[src/rtl/mux8_rr_arbiter.sv]
// Round-robin arbiter owning the select of an 8:1 bit mux; one registered one-hot grant at a time.
// Optional grant timeout is enabled by defining MUX8_ARB_TIMEOUT_EN (limit set by HOLD_MAX).

module HW2_mux8to1 (
  input  logic [7:0] in,
  input  logic [2:0] sel,
  output logic       out
);
  assign out = in[sel];
endmodule

module mux8_rr_arbiter #(
  parameter int REQ_NUM = 8,
  parameter int SEL_W   = 3
`ifdef MUX8_ARB_TIMEOUT_EN
  , parameter int HOLD_MAX = 4
`endif
) (
  input  logic               clk,
  input  logic               rst_n,
  input  logic [REQ_NUM-1:0] req,
  input  logic [REQ_NUM-1:0] in,
  output logic [REQ_NUM-1:0] gnt,
  output logic [SEL_W-1:0]   sel,
  output logic               busy,
  output logic               out
);

  typedef enum logic {IDLE, GRANT} state_t;

  state_t             state_q, state_d;
  logic [REQ_NUM-1:0] gnt_q, gnt_d;
  logic [SEL_W-1:0]   sel_q, sel_d;
  logic               busy_q, busy_d;
  logic [SEL_W-1:0]   ptr_q, ptr_d;
  logic               found;
  logic [SEL_W-1:0]   pick;
  logic [SEL_W-1:0]   idx;
  logic               timeoutHit;
  logic               muxOut;

  // First set request scanning upward from ptr and wrapping; only consumed in IDLE.
  always_comb begin
    found = 1'b0;
    pick  = ptr_q;
    idx   = '0;
    for (int i = 0; i < REQ_NUM; i++) begin
      idx = ptr_q + SEL_W'(i);
      if (!found && req[idx]) begin
        found = 1'b1;
        pick  = idx;
      end
    end
  end

`ifdef MUX8_ARB_TIMEOUT_EN
  logic [7:0] holdCnt_q, holdCnt_d;

  always_comb begin
    holdCnt_d = holdCnt_q;
    if (state_q == IDLE) begin
      holdCnt_d = '0;
    end else if (holdCnt_q != 8'hFF) begin
      holdCnt_d = holdCnt_q + 8'd1;
    end
  end

  always_ff @(posedge clk or negedge rst_n) begin
    if (!rst_n) begin
      holdCnt_q <= '0;
    end else begin
      holdCnt_q <= holdCnt_d;
    end
  end

  assign timeoutHit = (state_q == GRANT) && (holdCnt_q == 8'(HOLD_MAX - 1));
`else
  assign timeoutHit = 1'b0;
`endif

  // Only req[sel] is examined while granted, so other request lines cannot disturb a grant.
  always_comb begin
    state_d = state_q;
    gnt_d   = gnt_q;
    sel_d   = sel_q;
    busy_d  = busy_q;
    ptr_d   = ptr_q;
    case (state_q)
      IDLE: begin
        gnt_d  = '0;
        busy_d = 1'b0;
        if (found) begin
          state_d     = GRANT;
          gnt_d[pick] = 1'b1;
          sel_d       = pick;
          busy_d      = 1'b1;
        end
      end
      GRANT: begin
        if (!req[sel_q] || timeoutHit) begin
          state_d = IDLE;
          gnt_d   = '0;
          busy_d  = 1'b0;
          ptr_d   = sel_q + SEL_W'(1);
        end
      end
      default: begin
        state_d = IDLE;
        gnt_d   = '0;
        busy_d  = 1'b0;
      end
    endcase
  end

  always_ff @(posedge clk or negedge rst_n) begin
    if (!rst_n) begin
      state_q <= IDLE;
      gnt_q   <= '0;
      sel_q   <= '0;
      busy_q  <= 1'b0;
      ptr_q   <= '0;
    end else begin
      state_q <= state_d;
      gnt_q   <= gnt_d;
      sel_q   <= sel_d;
      busy_q  <= busy_d;
      ptr_q   <= ptr_d;
    end
  end

  HW2_mux8to1 u_mux (
    .in  (in),
    .sel (sel_q),
    .out (muxOut)
  );

  assign gnt  = gnt_q;
  assign sel  = sel_q;
  assign busy = busy_q;
  assign out  = busy_q & muxOut;

endmodule

[config.mk]
export PLATFORM = ihp-sg13g2
export DESIGN_NAME = mux8_rr_arbiter
export DESIGN_NICKNAME = d
export VERILOG_FILES = /design/src/rtl/mux8_rr_arbiter.sv
export SDC_FILE = /design/constraint.sdc
export NUM_CORES = 1
export LEC_CHECK = 0
export BUFFER_PORTS_ARGS = -buffer_cell sg13g2_buf_2
export CAP_MARGIN = 20
export CORE_MARGIN = 20
export CORE_UTILIZATION = 30
export DETAILED_ROUTE_END_ITERATION = 10
export GPL_TIMING_DRIVEN = 0
export PLACE_DENSITY_LB_ADDON = 0.2
export SKIP_LAST_GASP = 1
export SLEW_MARGIN = 20
export SYNTH_ARGS = -nofsm -noshare
export SYNTH_HDL_FRONTEND = slang
export SYNTH_HIERARCHICAL = 1
export SYNTH_SLANG_ARGS = --single-unit
[constraint.sdc]
create_clock -name clk -period 3.1 [get_ports clk]
set_clock_uncertainty 0.15 [all_clocks]
set_input_delay 0.93 -clock clk [delete_from_list [all_inputs] [get_ports clk]]
set_output_delay 0.93 -clock clk [all_outputs]
set_load 0.02 [all_outputs]
[ihp-sg13g2_excerpts/config.mk]
# Excerpt of ihp-sg13g2/config.mk
# The design's config.mk overrides what is set with ?=.
export DONT_USE_CELLS += \
sg13g2_lgcp_1 \
sg13g2_sighold \
sg13g2_slgcp_1 \
sg13g2_dfrbp_2
export IO_PLACER_V ?= Metal2
export IO_PLACER_H ?= Metal3
export MIN_ROUTING_LAYER    ?= Metal2
export MAX_ROUTING_LAYER    ?= Metal5
[ihp-sg13g2_excerpts/tech.lef]
# Excerpt of ihp-sg13g2/lef/sg13g2_tech.lef
LAYER Metal1
  TYPE ROUTING ;
  DIRECTION HORIZONTAL ;
  PITCH 0.42 ;
  WIDTH 0.16 ;
END Metal1
LAYER Metal2
  TYPE ROUTING ;
  DIRECTION VERTICAL ;
  PITCH 0.48 ;
  WIDTH 0.20 ;
END Metal2
LAYER Metal3
  TYPE ROUTING ;
  DIRECTION HORIZONTAL ;
  PITCH 0.42 ;
  WIDTH 0.20 ;
END Metal3
LAYER Metal4
  TYPE ROUTING ;
  DIRECTION VERTICAL ;
  PITCH 0.48 ;
  WIDTH 0.20 ;
END Metal4
LAYER Metal5
  TYPE ROUTING ;
  DIRECTION HORIZONTAL ;
  PITCH 0.42 ;
  WIDTH 0.20 ;
END Metal5
# Excerpt of ihp-sg13g2/lef/sg13g2_stdcell.lef
SITE CoreSite
  CLASS CORE ;
  SIZE 0.48 BY 3.78 ;
END CoreSite
[ihp-sg13g2_excerpts/setRC.tcl]
# Excerpt of ihp-sg13g2/setRC.tcl
# Resistance in kohm and capacitance in pF, per um of wire. Final timing uses extracted values instead.
set_layer_rc -layer Metal2 -resistance 2.53519E-03 -capacitance 1.69121E-04
set_layer_rc -layer Metal3 -resistance 1.54329E-03 -capacitance 1.82832E-04
set_layer_rc -layer Metal4 -resistance 6.31424E-04 -capacitance 1.66454E-04
set_layer_rc -layer Metal5 -resistance 6.84051E-04 -capacitance 8.57431E-05
set_wire_rc -signal -resistance 2.07259E-03 -capacitance 1.73072E-04
set_wire_rc -clock -resistance 2.48603E-03 -capacitance 1.44812E-04
[ihp-sg13g2_excerpts/cells.lib]
/* Excerpt of the cell library that the flow read, with its values unchanged. It holds, for a
   selection of cell families, the type with the most total area after synthesis (run 1). It also
   covers part of the worst setup path after layout (run 1). Delay tables are given for some arcs of
   that path. Of an arc's conditions, only those that set its delay on the path are kept. Further
   tables are examples, with their first few index points only. Everything else is left out. */
/* ihp-sg13g2/lib/sg13g2_stdcell_typ_1p20V_25C.lib */
library (sg13g2_stdcell_typ_1p20V_25C) {
  delay_model : table_lookup;
  capacitive_load_unit (1,pf);
  leakage_power_unit : "1pW";
  time_unit : "1ns";
  voltage_unit : "1V";
  input_threshold_pct_fall : 50;
  input_threshold_pct_rise : 50;
  nom_temperature : 25;
  nom_voltage : 1.2;
  output_threshold_pct_fall : 50;
  output_threshold_pct_rise : 50;
  slew_lower_threshold_pct_fall : 20;
  slew_lower_threshold_pct_rise : 20;
  slew_upper_threshold_pct_fall : 80;
  slew_upper_threshold_pct_rise : 80;
  operating_conditions (sg13g2_stdcell_typ_1p20V_25C) {
    process : 1;
    temperature : 25;
    voltage : 1.2;
  }
  power_lut_template (POWER_7x7ds1) {
    variable_1 : input_transition_time;
    variable_2 : total_output_net_capacitance;
  }
  lu_table_template (TIMING_DELAY_7x7ds1) {
    variable_1 : input_net_transition;
    variable_2 : total_output_net_capacitance;
  }
  power_lut_template (passive_POWER_7x1ds1) {
    variable_1 : input_transition_time;
  }
  cell (sg13g2_buf_1) {
    area : 7.2576;
    pin (X) {
      direction : "output";
      function : "A";
      max_capacitance : 0.3;
      timing () {
        related_pin : "A";
        timing_sense : positive_unate;
        timing_type : combinational;
        cell_rise (TIMING_DELAY_7x7ds1) {
          index_1 ("0.0186, 0.0966, 0.174, 0.3294, 0.6408, 1.263, 2.5074");
          index_2 ("0.001, 0.0234, 0.039, 0.0648, 0.108, 0.18, 0.3");
          values ( \
            "0.0497009, 0.115315, 0.158891, 0.230819, 0.350969, 0.551218, 0.884669", \
            "0.0829743, 0.149228, 0.192875, 0.26469, 0.385024, 0.585176, 0.91895", \
            "0.103788, 0.170779, 0.214343, 0.286279, 0.406452, 0.606907, 0.940268", \
            "0.132908, 0.202704, 0.246186, 0.317797, 0.437829, 0.63809, 0.971759", \
            "0.172056, 0.249008, 0.292117, 0.363637, 0.483223, 0.683356, 1.01661", \
            "0.224761, 0.315172, 0.358203, 0.429152, 0.5489, 0.747993, 1.08054", \
            "0.295565, 0.406667, 0.45348, 0.525325, 0.64542, 0.845755, 1.1786" \
          );
        }
      }
    }
    pin (A) {
      direction : "input";
      capacitance : 0.00226339;
    }
  }
  cell (sg13g2_dfrbpq_1) {
    area : 48.9888;
    cell_leakage_power : 510.516;
    pin (Q) {
      direction : "output";
      function : "IQ";
      max_capacitance : 0.3;
    }
    pin (CLK) {
      direction : "input";
      capacitance : 0.00276968;
      internal_power () {
        rise_power (passive_POWER_7x1ds1) {
          index_1 ("0.0186, 0.0966, 0.174");
          values ( \
            "0.0110468, 0.0106605, 0.0106869" \
          );
        }
      }
    }
    pin (D) {
      direction : "input";
      capacitance : 0.00141962;
    }
    pin (RESET_B) {
      direction : "input";
      capacitance : 0.00508666;
    }
    ff (IQ,IQN) {
      clear : "RESET_B'";
      clocked_on : "CLK";
      next_state : "D";
    }
  }
  cell (sg13g2_mux4_1) {
    area : 38.1024;
    cell_leakage_power : 464.975;
    pin (X) {
      direction : "output";
      function : "(A0*(!S0*!S1))+(A1*(S0*!S1))+(A2*(!S0*S1))+(A3*(S0*S1))";
      max_capacitance : 0.3;
      internal_power () {
        related_pin : "S1";
        rise_power (POWER_7x7ds1) {
          index_1 ("0.0186, 0.0966");
          index_2 ("0.001, 0.0234");
          values ( \
            "0.00743647, 0.00773567", \
            "0.00772987, 0.00809227" \
          );
        }
      }
    }
    pin (A0) {
      direction : "input";
      capacitance : 0.0027824;
    }
    pin (A1) {
      direction : "input";
      capacitance : 0.00275974;
    }
    pin (A2) {
      direction : "input";
      capacitance : 0.00278105;
    }
    pin (A3) {
      direction : "input";
      capacitance : 0.00284281;
    }
    pin (S0) {
      direction : "input";
      capacitance : 0.00824878;
    }
    pin (S1) {
      direction : "input";
      capacitance : 0.00501805;
    }
  }
  cell (sg13g2_nand2_1) {
    area : 7.2576;
    cell_leakage_power : 81.2456;
    pin (Y) {
      direction : "output";
      function : "!(A*B)";
      max_capacitance : 0.3;
    }
    pin (A) {
      direction : "input";
      capacitance : 0.00288593;
    }
    pin (B) {
      direction : "input";
      capacitance : 0.00297812;
    }
  }
  cell (sg13g2_nor3_1) {
    area : 9.072;
    pin (Y) {
      direction : "output";
      function : "!(A+B+C)";
      max_capacitance : 0.3;
      timing () {
        related_pin : "B";
        timing_sense : negative_unate;
        timing_type : combinational;
        cell_rise (TIMING_DELAY_7x7ds1) {
          index_1 ("0.0186, 0.0966, 0.174, 0.3294, 0.6408, 1.263, 2.5074");
          index_2 ("0.001, 0.0234, 0.039, 0.0648, 0.108, 0.18, 0.3");
          values ( \
            "0.0713288, 0.270165, 0.406929, 0.632144, 1.00944, 1.63824, 2.68612", \
            "0.0964829, 0.298894, 0.436026, 0.66196, 1.03993, 1.66866, 2.71678", \
            "0.112423, 0.325133, 0.462346, 0.688677, 1.06671, 1.69619, 2.74478", \
            "0.133441, 0.375226, 0.51581, 0.743072, 1.12124, 1.75103, 2.80035", \
            "0.161297, 0.45986, 0.614888, 0.851935, 1.23404, 1.86441, 2.91316", \
            "0.203621, 0.587076, 0.772111, 1.03961, 1.44614, 2.08793, 3.13766", \
            "0.268895, 0.768212, 1.00489, 1.33168, 1.80298, 2.50073, 3.58586" \
          );
        }
      }
    }
    pin (A) {
      direction : "input";
      capacitance : 0.00301098;
    }
    pin (B) {
      direction : "input";
      capacitance : 0.00302226;
    }
    pin (C) {
      direction : "input";
      capacitance : 0.00289876;
    }
  }
  cell (sg13g2_o21ai_1) {
    area : 9.072;
    cell_leakage_power : 126.64;
    pin (Y) {
      direction : "output";
      function : "!((A1+A2)*B1)";
      max_capacitance : 0.3;
      timing () {
        related_pin : "B1";
        timing_sense : negative_unate;
        timing_type : combinational;
        when : "(!A1 * A2)";
        cell_fall (TIMING_DELAY_7x7ds1) {
          index_1 ("0.0186, 0.0966, 0.174, 0.3294, 0.6408, 1.263, 2.5074");
          index_2 ("0.001, 0.0234, 0.039, 0.0648, 0.108, 0.18, 0.3");
          values ( \
            "0.0305325, 0.125421, 0.189685, 0.295857, 0.473533, 0.769475, 1.2627", \
            "0.0513187, 0.164905, 0.230136, 0.336448, 0.514298, 0.81075, 1.30396", \
            "0.0623565, 0.198658, 0.268314, 0.376429, 0.554242, 0.850408, 1.34397", \
            "0.0764785, 0.250706, 0.332275, 0.450627, 0.633447, 0.929889, 1.42266", \
            "0.0946925, 0.325776, 0.429484, 0.57201, 0.778373, 1.08925, 1.58432", \
            "0.116567, 0.429012, 0.565673, 0.750947, 1.00547, 1.36629, 1.89842", \
            "0.139551, 0.558188, 0.747135, 0.995308, 1.33004, 1.78661, 2.42144" \
          );
        }
      }
    }
    pin (A1) {
      direction : "input";
      capacitance : 0.00337155;
    }
    pin (A2) {
      direction : "input";
      capacitance : 0.0033406;
    }
    pin (B1) {
      direction : "input";
      capacitance : 0.00320963;
    }
  }
}
* The excerpt's cells in the synthesized netlist (run 1)
** Instances and area
- dfrbpq_1 :: number 16, area of all instances 783.8 um^2
- mux4_1 :: number 12, area of all instances 457.2 um^2
- o21ai_1 :: number 25, area of all instances 226.8 um^2
- nand2_1 :: number 20, area of all instances 145.2 um^2
- nor3_1 :: number 3, area of all instances 27.2 um^2
- buf_1 :: number 2, area of all instances 14.5 um^2
- other types (30) :: number 115, area of all instances 1471.4 um^2
- total :: number 193, area of all instances 3126.1 um^2

* Worst setup path after layout (run 1), arc by arc
With extracted wires. A load is pins plus wire; the timer also models wire resistance, so a delay can differ from the table's value at that load.
** Launch
- Path kind :: input port to flip-flop
- Input arrival :: 0.9300 ns
** Arc by arc
- buf_2 :: arc A -> X, transitions rise -> rise, wire delay to the input 0.0000 ns, slew at the input 0.0001 ns, fanout 3, load 0.0151 pF, arc delay 0.0686 ns
- buf_1 :: arc A -> X, transitions rise -> rise, wire delay to the input 0.0002 ns, slew at the input 0.0403 ns, fanout 8, load 0.0398 pF, arc delay 0.1703 ns
- mux4_1 :: arc A3 -> X, transitions rise -> rise, wire delay to the input 0.0004 ns, slew at the input 0.1673 ns, fanout 4, load 0.0196 pF, arc delay 0.2675 ns
- inv_1 :: arc A -> Y, transitions rise -> fall, wire delay to the input 0.0002 ns, slew at the input 0.0995 ns, fanout 3, load 0.0155 pF, arc delay 0.0913 ns
- a21o_1 :: arc B1 -> X, transitions fall -> fall, wire delay to the input 0.0001 ns, slew at the input 0.0700 ns, fanout 1, load 0.0038 pF, arc delay 0.1195 ns
- a221oi_1 :: arc B1 -> Y, transitions fall -> rise, wire delay to the input 0.0000 ns, slew at the input 0.0297 ns, fanout 2, load 0.0148 pF, arc delay 0.2227 ns
- nor4_1 :: arc A -> Y, transitions rise -> fall, wire delay to the input 0.0003 ns, slew at the input 0.2429 ns, fanout 2, load 0.0068 pF, arc delay 0.1238 ns
- nor3_1 :: arc B -> Y, transitions fall -> rise, wire delay to the input 0.0001 ns, slew at the input 0.0821 ns, fanout 3, load 0.0192 pF, arc delay 0.2554 ns
- o21ai_1 :: arc B1 -> Y, transitions rise -> fall, wire delay to the input 0.0002 ns, slew at the input 0.2699 ns, fanout 2, load 0.0105 pF, arc delay 0.1385 ns
- o21ai_1 :: arc A2 -> Y, transitions fall -> rise, wire delay to the input 0.0002 ns, slew at the input 0.1112 ns, fanout 1, load 0.0023 pF, arc delay 0.1016 ns
** At the end point
- Arrival time :: 2.4909 ns
- Required time :: 3.0057 ns
- Slack :: 0.5148 ns

==> results of run 1 <==
==> flip-flops by register name, indices dropped and copies added, names as in the netlist <==
name	cells
ptr_q	3
sel	3
gnt	8
busy	1
state_q	1
==> kinds of logic (layout without fill, tap and decap cells) <==
kind of cell,after synthesis,in the layout
simple gates,72,72
compound gates,50,50
mux,33,33
flops,16,16
buf+inv,16,65
xor+xnor,6,6
==> tightest hold or removal path: cells and delay by family, from the launching register on <==
kind               cells  cell delay, ns
AOI/OAI and AO/OA      1            0.04
DFF                    1            0.18
and+or+nand+nor        1            0.03
==> worst min path at each step <==
stage / startpoint / to / cells after the start
after floorplan: gnt[4] / gnt[4] / 2
after global placement: gnt[7] / gnt[7] / 2
after detailed placement: gnt[4] / gnt[4] / 2
after CTS: gnt[4] / gnt[4] / 2
after global routing: gnt[1] / gnt[1] / 2
final: gnt[7] / gnt[7] / 2
==> power groups by stage <==
stage | Clock, mW | Combinational [mW] | Sequential [mW]
2_1_floorplan | 0 | 0.929 | 0.463
3_3_place_gp | 0 | 1.20 | 0.451
3_5_place_dp | 0 | 1.23 | 0.452
4_1_cts | 0.111 | 1.23 | 0.449
5_1_grt | 0.123 | 1.33 | 0.458
6_report | 0.111 | 1.23 | 0.448
==> metrics by stage <==
step	setup WS [ns]	instances	hold slack, ns	utilization, %
finish	0.515	242	0.133	35.7
global route	0.410	242	0.150	35.7
CTS	0.544	242	0.136	35.7
detailed placement	0.351	237	0.125	35.0
global placement	0.470	222	0.124	33.9
floorplan	0.691	193	0.173	-
==> cell usage after synthesis, types with 2 or more instances <==
master and instances:
nor2b_1 9, a221oi_1 6, inv_1 5, mux4_1 12, nand2b_1 5, a21oi_1 11, buf_1 2, buf_4 2
buf_16 2, or3_1 4, xnor2_1 5, dfrbpq_1 16, and2_1 7, o21ai_1 25, buf_8 2, a21o_1 4
nor2_1 10, mux2_2 10, inv_2 2, nor3_1 3, nor4_1 4, nand2_1 20, a22oi_1 3, mux2_1 11
and4_1 2
==> routing by layer <==
metal	up-vias	GRT usage, %
Metal3	18	7.98
Metal5	-	0
Metal1	838	-
Metal4	0	0
Metal2	752	12.5
==> cell type report <==
cell class | count | area (um^2)
inverter | 7 | 41.7
sequential | 16 | 784
timing repair buffer | 44 | 372
multi-input combinational | 161 | 2110
clock buffer | 5 | 72.6
buffer | 9 | 191
fill | 674 | 6430
==> impl_metrics.py, run 1 <==
metrics = {
    "run_status": {
        "status": "completed",
    },
    "synth": {
        "synth_compound_area_share_pct": 16.4,
        "muxShareOfSynthArea_pct": 27.4,
        "synth_top_area_share_pct": 25.1,
        "synth_comb_area_leader": "multiplexers",
        "syn-num-nets": 211,
        "synth_xor_area_share_pct": 2.79,
        "yosys_warnings": 4,
        "ys_seq_area_share_pct": 25.1,
        "avgSynthCellArea_um2": 16.2,
        "synth_area_leader_cell": "dfrbpq_1",
        "synth.distinct_cells": 36,
        "synth_area_um2": 3130,
        "yosys-top-cells-area": "dfrbpq_1 25%, mux4_1 15%, o21ai_1 7.3%",
        "ys_seq_elements": 16,
        "synthCells": 193,
        "yosys.area_share.simple_pct": 21.0,
        "synth_ff_type": "dfrbpq_1",
    },
    "final_layout": {
        "layout_commonest_cell": "buf_2",
        "syn2layout_area_growth_pct": 14.2,
        "layout_common_cells": "30 x buf_2, 25 x o21ai_1, 20 x nand2_1, 17 x buf_1, 16 x dfrbpq_1",
        "drive_above_1_share_pct": 24.0,
        "antenna_cells": 0,
        "stdcell_area_um2": 3570,
        "final_nets": 262,
    },
    "clock_tree": {
        "cts.sinks": 16,
        "cts-resized-gates": 0,
        "clk_pin_slew_worst_paths_ns": 0.04,
        "cts_buffers": 5,
        "cts_root_buf": "buf_4",
        "holdBufCountCts": 0,
        "cts_tree": "built",
        "worstSkewPairLatency_ns": 0.19,
        "cts_setup_buffers": 0,
        "cts_buffer_depth": 2,
        "htree_levels": 2,
    },
    "detailed_routing": {
        "dr.pass1.iters": 4,
        "dr_total_vias": 1608,
        "drt-wirelength-per-cell_um": 29.4,
        "drc": 0,
        "drt-metal2-wl_um": 3820,
        "routed_wl_um": 7110,
        "ant_nets": 0,
        "viasPerCell": 6.64,
        "highest_layer": "Metal4",
        "drtIter0Drc": 85,
        "wl_metal4_um": 83,
        "route.metal3.wl_um": 3200,
    },
    "place": {
        "numPortBuffers": 29,
        "globalplace.congestion": 0.493,
        "place_area_um2": 3500,
        "hpwl_um": 5650,
    },
    "setup_path": {
        "cpPeakStageDelay_ns": 0.27,
        "worstSetupEndpointType": "register",
        "crit_arrival_ns": 2.49,
        "crit_fanout": 8,
        "cp-start-kind": "input port",
        "r2r_setup_slack_ns": 0.75,
        "cp_slowest_cell": "mux4_1",
        "r2r_end": "gnt[3]",
        "required_ns": 3.01,
        "critPathKind": "input port to register",
        "cp_top_family": "compound AO/OA/AOI/OAI gates",
        "critPathLaunch": "req[3]",
        "critPathBufInv": 3,
        "cp.depth": 10,
        "timing.critical_path.mode_cell": "o21ai_1",
        "cp_cell_sequence": "buf_2, buf_1, mux4_1, inv_1, a21o_1, a221oi_1, nor4_1, nor3_1, o21ai_1, o21ai_1",
        "reg2reg_from": "ptr_q[0]",
        "endpoint": "gnt[2]",
        "r2r_cells": 13,
    },
    "sta": {
        "finalSetupTns_ns": 0,
        "fmax_ghz": 0.387,
        "min_period_ns": 2.59,
        "period_share_pct": 83.4,
        "report.final.slew_viol_count": 0,
        "rsz0062_at_grt": "no",
        "relSlewSlack_pct": 89.2,
        "drv_fanout": 0,
        "worstMarginPinSlew_ns": 0.271,
        "finalHoldViolCount": 0,
        "setup-violations-final": 0,
    },
    "floorplan": {
        "die_x_um": 142,
        "start_util_pct": 31.3,
        "dieArea_um2": 20200,
        "die_y_um": 142,
        "num_io_pins": 31,
        "tap_cells": 0,
        "rows": 26,
        "core_area_um2": 10000,
    },
    "pwr": {
        "leakagePower_nw": 417,
        "ir_drop_mv": 2.50,
        "power.density_nw_per_um2": 500,
        "power_frac_clock_pct": 6.2,
        "total_power_mw": 1.79,
        "pwr-share-comb_pct": 68.7,
        "p_seq_share_pct": 25.1,
        "p_int_mw": 1.06,
        "p_sw_share_pct": 40.4,
        "power_switching_uw": 721,
    },
    "global_routing": {
        "grt.overflow.total": 0,
        "grt_pass1_vias": 1687,
        "grt_max_degree": 9,
        "grt_antenna_before_repair": 0,
        "grt_usage_pct": 4.99,
        "grt_pass1_wl_um": 11100,
    },
    "job": {
        "maxCapViolations": 0,
    },
    "hold_path": {
        "hold_path_class": "register to register",
    },
}
(Power assumes the default switching activity.)
==> run 2, diff against run 1 <==
--- a/config.mk
+++ b/config.mk
@@ -5,6 +5,7 @@
 export SDC_FILE = /design/constraint.sdc
 export NUM_CORES = 1
 export LEC_CHECK = 0
+export ABC_AREA = 1
 export BUFFER_PORTS_ARGS = -buffer_cell sg13g2_buf_2
 export CAP_MARGIN = 20
 export CORE_MARGIN = 20
==> constraint.sdc (replaced) <==
create_clock -name clk -period 2.24 [get_ports clk]
set_clock_uncertainty 0.15 [all_clocks]
set_input_delay 0.672 -clock clk [delete_from_list [all_inputs] [get_ports clk]]
set_output_delay 0.672 -clock clk [all_outputs]
set_load 0.02 [all_outputs]
==> impl_metrics.py, run 2 <==
metrics = {
    "clock_tree": {
        "cts.sinks": 16,
        "htree_levels": 2,
        "worstSkewPairLatency_ns": 0.18,
        "cts_tree": "built",
        "cts_buffer_depth": 2,
        "cts_root_buf": "buf_4",
        "holdBufCountCts": 0,
        "cts_buffers": 5,
        "clk_pin_slew_worst_paths_ns": 0.03,
    },
    "sta": {
        "fmax_ghz": 0.477,
        "whs_ns": 0.144,
        "finalSetupTns_ns": 0,
        "drv_fanout": 0,
        "period_share_pct": 93.6,
        "min_period_ns": 2.10,
        "rsz0062_at_grt": "no",
        "finalHoldViolCount": 0,
        "worstMarginPinSlew_ns": 0.281,
        "report.final.slew_viol_count": 0,
        "setup-violations-final": 0,
        "relSlewSlack_pct": 88.8,
    },
    "final_layout": {
        "final_nets": 328,
        "drive_above_1_share_pct": 21.8,
        "syn2layout_area_growth_pct": 18.9,
        "layout_common_cells": "93 x nand2_1, 35 x nand3_1, 34 x buf_2, 23 x inv_1, 19 x nor2_1",
        "largest_reg_flops": 8,
        "stdcell_area_um2": 3300,
        "layout_commonest_cell": "nand2_1",
        "antenna_cells": 0,
    },
    "synth": {
        "synth_top_area_share_pct": 28.2,
        "synth_area_leader_cell": "dfrbpq_1",
        "yosys.area_share.simple_pct": 51.0,
        "ys_seq_area_share_pct": 28.2,
        "synth_xor_area_share_pct": 4.18,
        "yosys-top-cells-area": "dfrbpq_1 28%, nand2_1 26%, nand3_1 11%",
        "avgSynthCellArea_um2": 10.9,
        "synth_comb_area_leader": "simple AND/OR/NAND/NOR gates",
        "muxShareOfSynthArea_pct": 0,
        "synthMostInstantiatedCell": "nand2_1",
        "synthCells": 255,
        "yosys_warnings": 4,
        "syn-num-nets": 273,
        "synth_common_cells": "98 x nand2_1, 35 x nand3_1, 24 x inv_1, 19 x nor2_1, 16 x dfrbpq_1",
        "synth_compound_area_share_pct": 8.03,
        "ys_seq_elements": 16,
        "synth_area_um2": 2780,
        "synth_ff_type": "dfrbpq_1",
        "synth.distinct_cells": 27,
    },
    "setup_path": {
        "reg2reg_from": "ptr_q[1]",
        "required_ns": 2.16,
        "r2r_setup_slack_ns": 0.18,
        "crit_fanout": 6,
        "cpPeakStageDelay_ns": 0.14,
        "critPathBufInv": 3,
        "crit_arrival_ns": 2.01,
        "cp_cell_sequence": "buf_2, inv_1, nand2_1, nand2_1, nand2_1, nand3_1, nand2_2, nor3_2, nand2_2, nor2b_2, nand3_1, buf_4, nand3_1, nand2_2, nor2_2, nand3_1, nand2_1",
        "cp_top_family": "simple AND/OR/NAND/NOR gates",
        "critPathKind": "input port to register",
        "cp-start-kind": "input port",
        "r2r_end": "gnt[6]",
        "r2r_cells": 17,
        "worstSetupEndpointType": "register",
        "cp_slowest_cell": "nor3_2",
    },
    "detailed_routing": {
        "ant_nets": 0,
        "drt-wirelength-per-cell_um": 20.0,
        "dr.pass1.iters": 4,
        "routed_wl_um": 6150,
        "drc": 0,
        "dr_total_vias": 1649,
        "drtIter0Drc": 79,
        "viasPerCell": 5.35,
    },
    "global_routing": {
        "grt_usage_pct": 4.69,
        "grt.overflow.total": 0,
        "grt_pass1_vias": 1687,
        "grt_antenna_before_repair": 0,
        "grt_max_degree": 9,
        "grt_pass1_wl_um": 9850,
    },
    "place": {
        "numPortBuffers": 30,
        "hpwl_um": 4980,
        "globalplace.congestion": 0.469,
        "place_area_um2": 3120,
    },
    "hold_path": {
        "min_path_cells": 2,
        "hold_path_class": "register to register",
        "min_from": "gnt[0]",
        "whs_endpoint": "gnt[0]",
    },
    "floorplan": {
        "tap_cells": 0,
        "die_y_um": 136,
        "die_x_um": 136,
        "dieArea_um2": 18600,
        "rows": 24,
        "core_area_um2": 8710,
        "start_util_pct": 31.9,
        "num_io_pins": 31,
    },
    "run_status": {
        "status": "completed",
    },
    "job": {
        "maxCapViolations": 0,
    },
}
-- run 2: cell types whose count changed after synthesis, moves of 5 or more --
cell / before / now
mux2_1: 11 / 0
inv_1: 5 / 24
mux4_1: 12 / 0
nand2_1: 20 / 98
mux2_2: 10 / 0
o21ai_1: 25 / 10
nand3_1: 1 / 35
and2_1: 7 / 2
nor2_1: 10 / 19
a221oi_1: 6 / 0
-- run 2: repair_timing --
action                                  CTS  global route
resized for setup                         2            10
pin swaps                                 1             6
setup buffers                             2             6
endpoints found under the setup margin    9            13
-- run 2: per-stage QoR --
| stage | std cells | util [%] | worst slack (ns) |
|---|---|---|---|
| after floorplan | 255 | - | 0.160 |
| after global placement | 285 | 35.0 | -0.144 |
| after detailed placement | 295 | 35.9 | -0.157 |
| after CTS | 302 | 36.9 | 0.0230 |
| after global routing | 308 | 37.9 | 0.0114 |
| final | 308 | 37.9 | 0.143 |
-- run 2: cell families (layout without fill, tap and decap cells) --
logic type,count (synthesis),in the layout
buffers and inverters,32,85
xor gates and xnor gates,8,8
and+or+nand+nor,176,176
DFF,16,16
AOI/OAI and AO/OA,23,23
-- run 2: layout make-up --
type                       count  area, um^2
clock buffer                   5        72.6
sequential                    16         784
timing repair buffer          48         423
buffer                         5        78.0
multi-input combinational    207        1790
fill                         627        5410
inverter                      27         161
-- run 2: metal layers --
layer   routed length, um  part of all wire, %  vias up  global-route usage, %
Metal1                  -                    -      920                      -
Metal2               3240                   53      711                   11.5
Metal3               2820                   46       18                   7.71
Metal4                 82                  1.3        0                      0
Metal5                  0                    0        -                      0
-- run 2: worst max-delay path by stage --
stage | start | end | slack, ns | cells after the start
floorplan | req[1] | gnt[0] | 0.16 | 15
finish | req[1] | gnt[6] | 0.14 | 17
global placement | req[5] | gnt[2] | -0.14 | 16
CTS | req[5] | gnt[2] | 0.02 | 17
global route | req[2] | gnt[2] | 0.01 | 17
detailed placement | req[5] | gnt[0] | -0.16 | 17
-- run 2: tightest hold or removal path: stages (launching register included) --
cell and delay, ns:
dfrbpq_1 0.18, nand2_1 0.04, nand2_1 0.04
Power of run 2 is left out: the tool's default activity adds up to more than one toggle a clock period on the data nets, which glitch-free logic cannot reach.
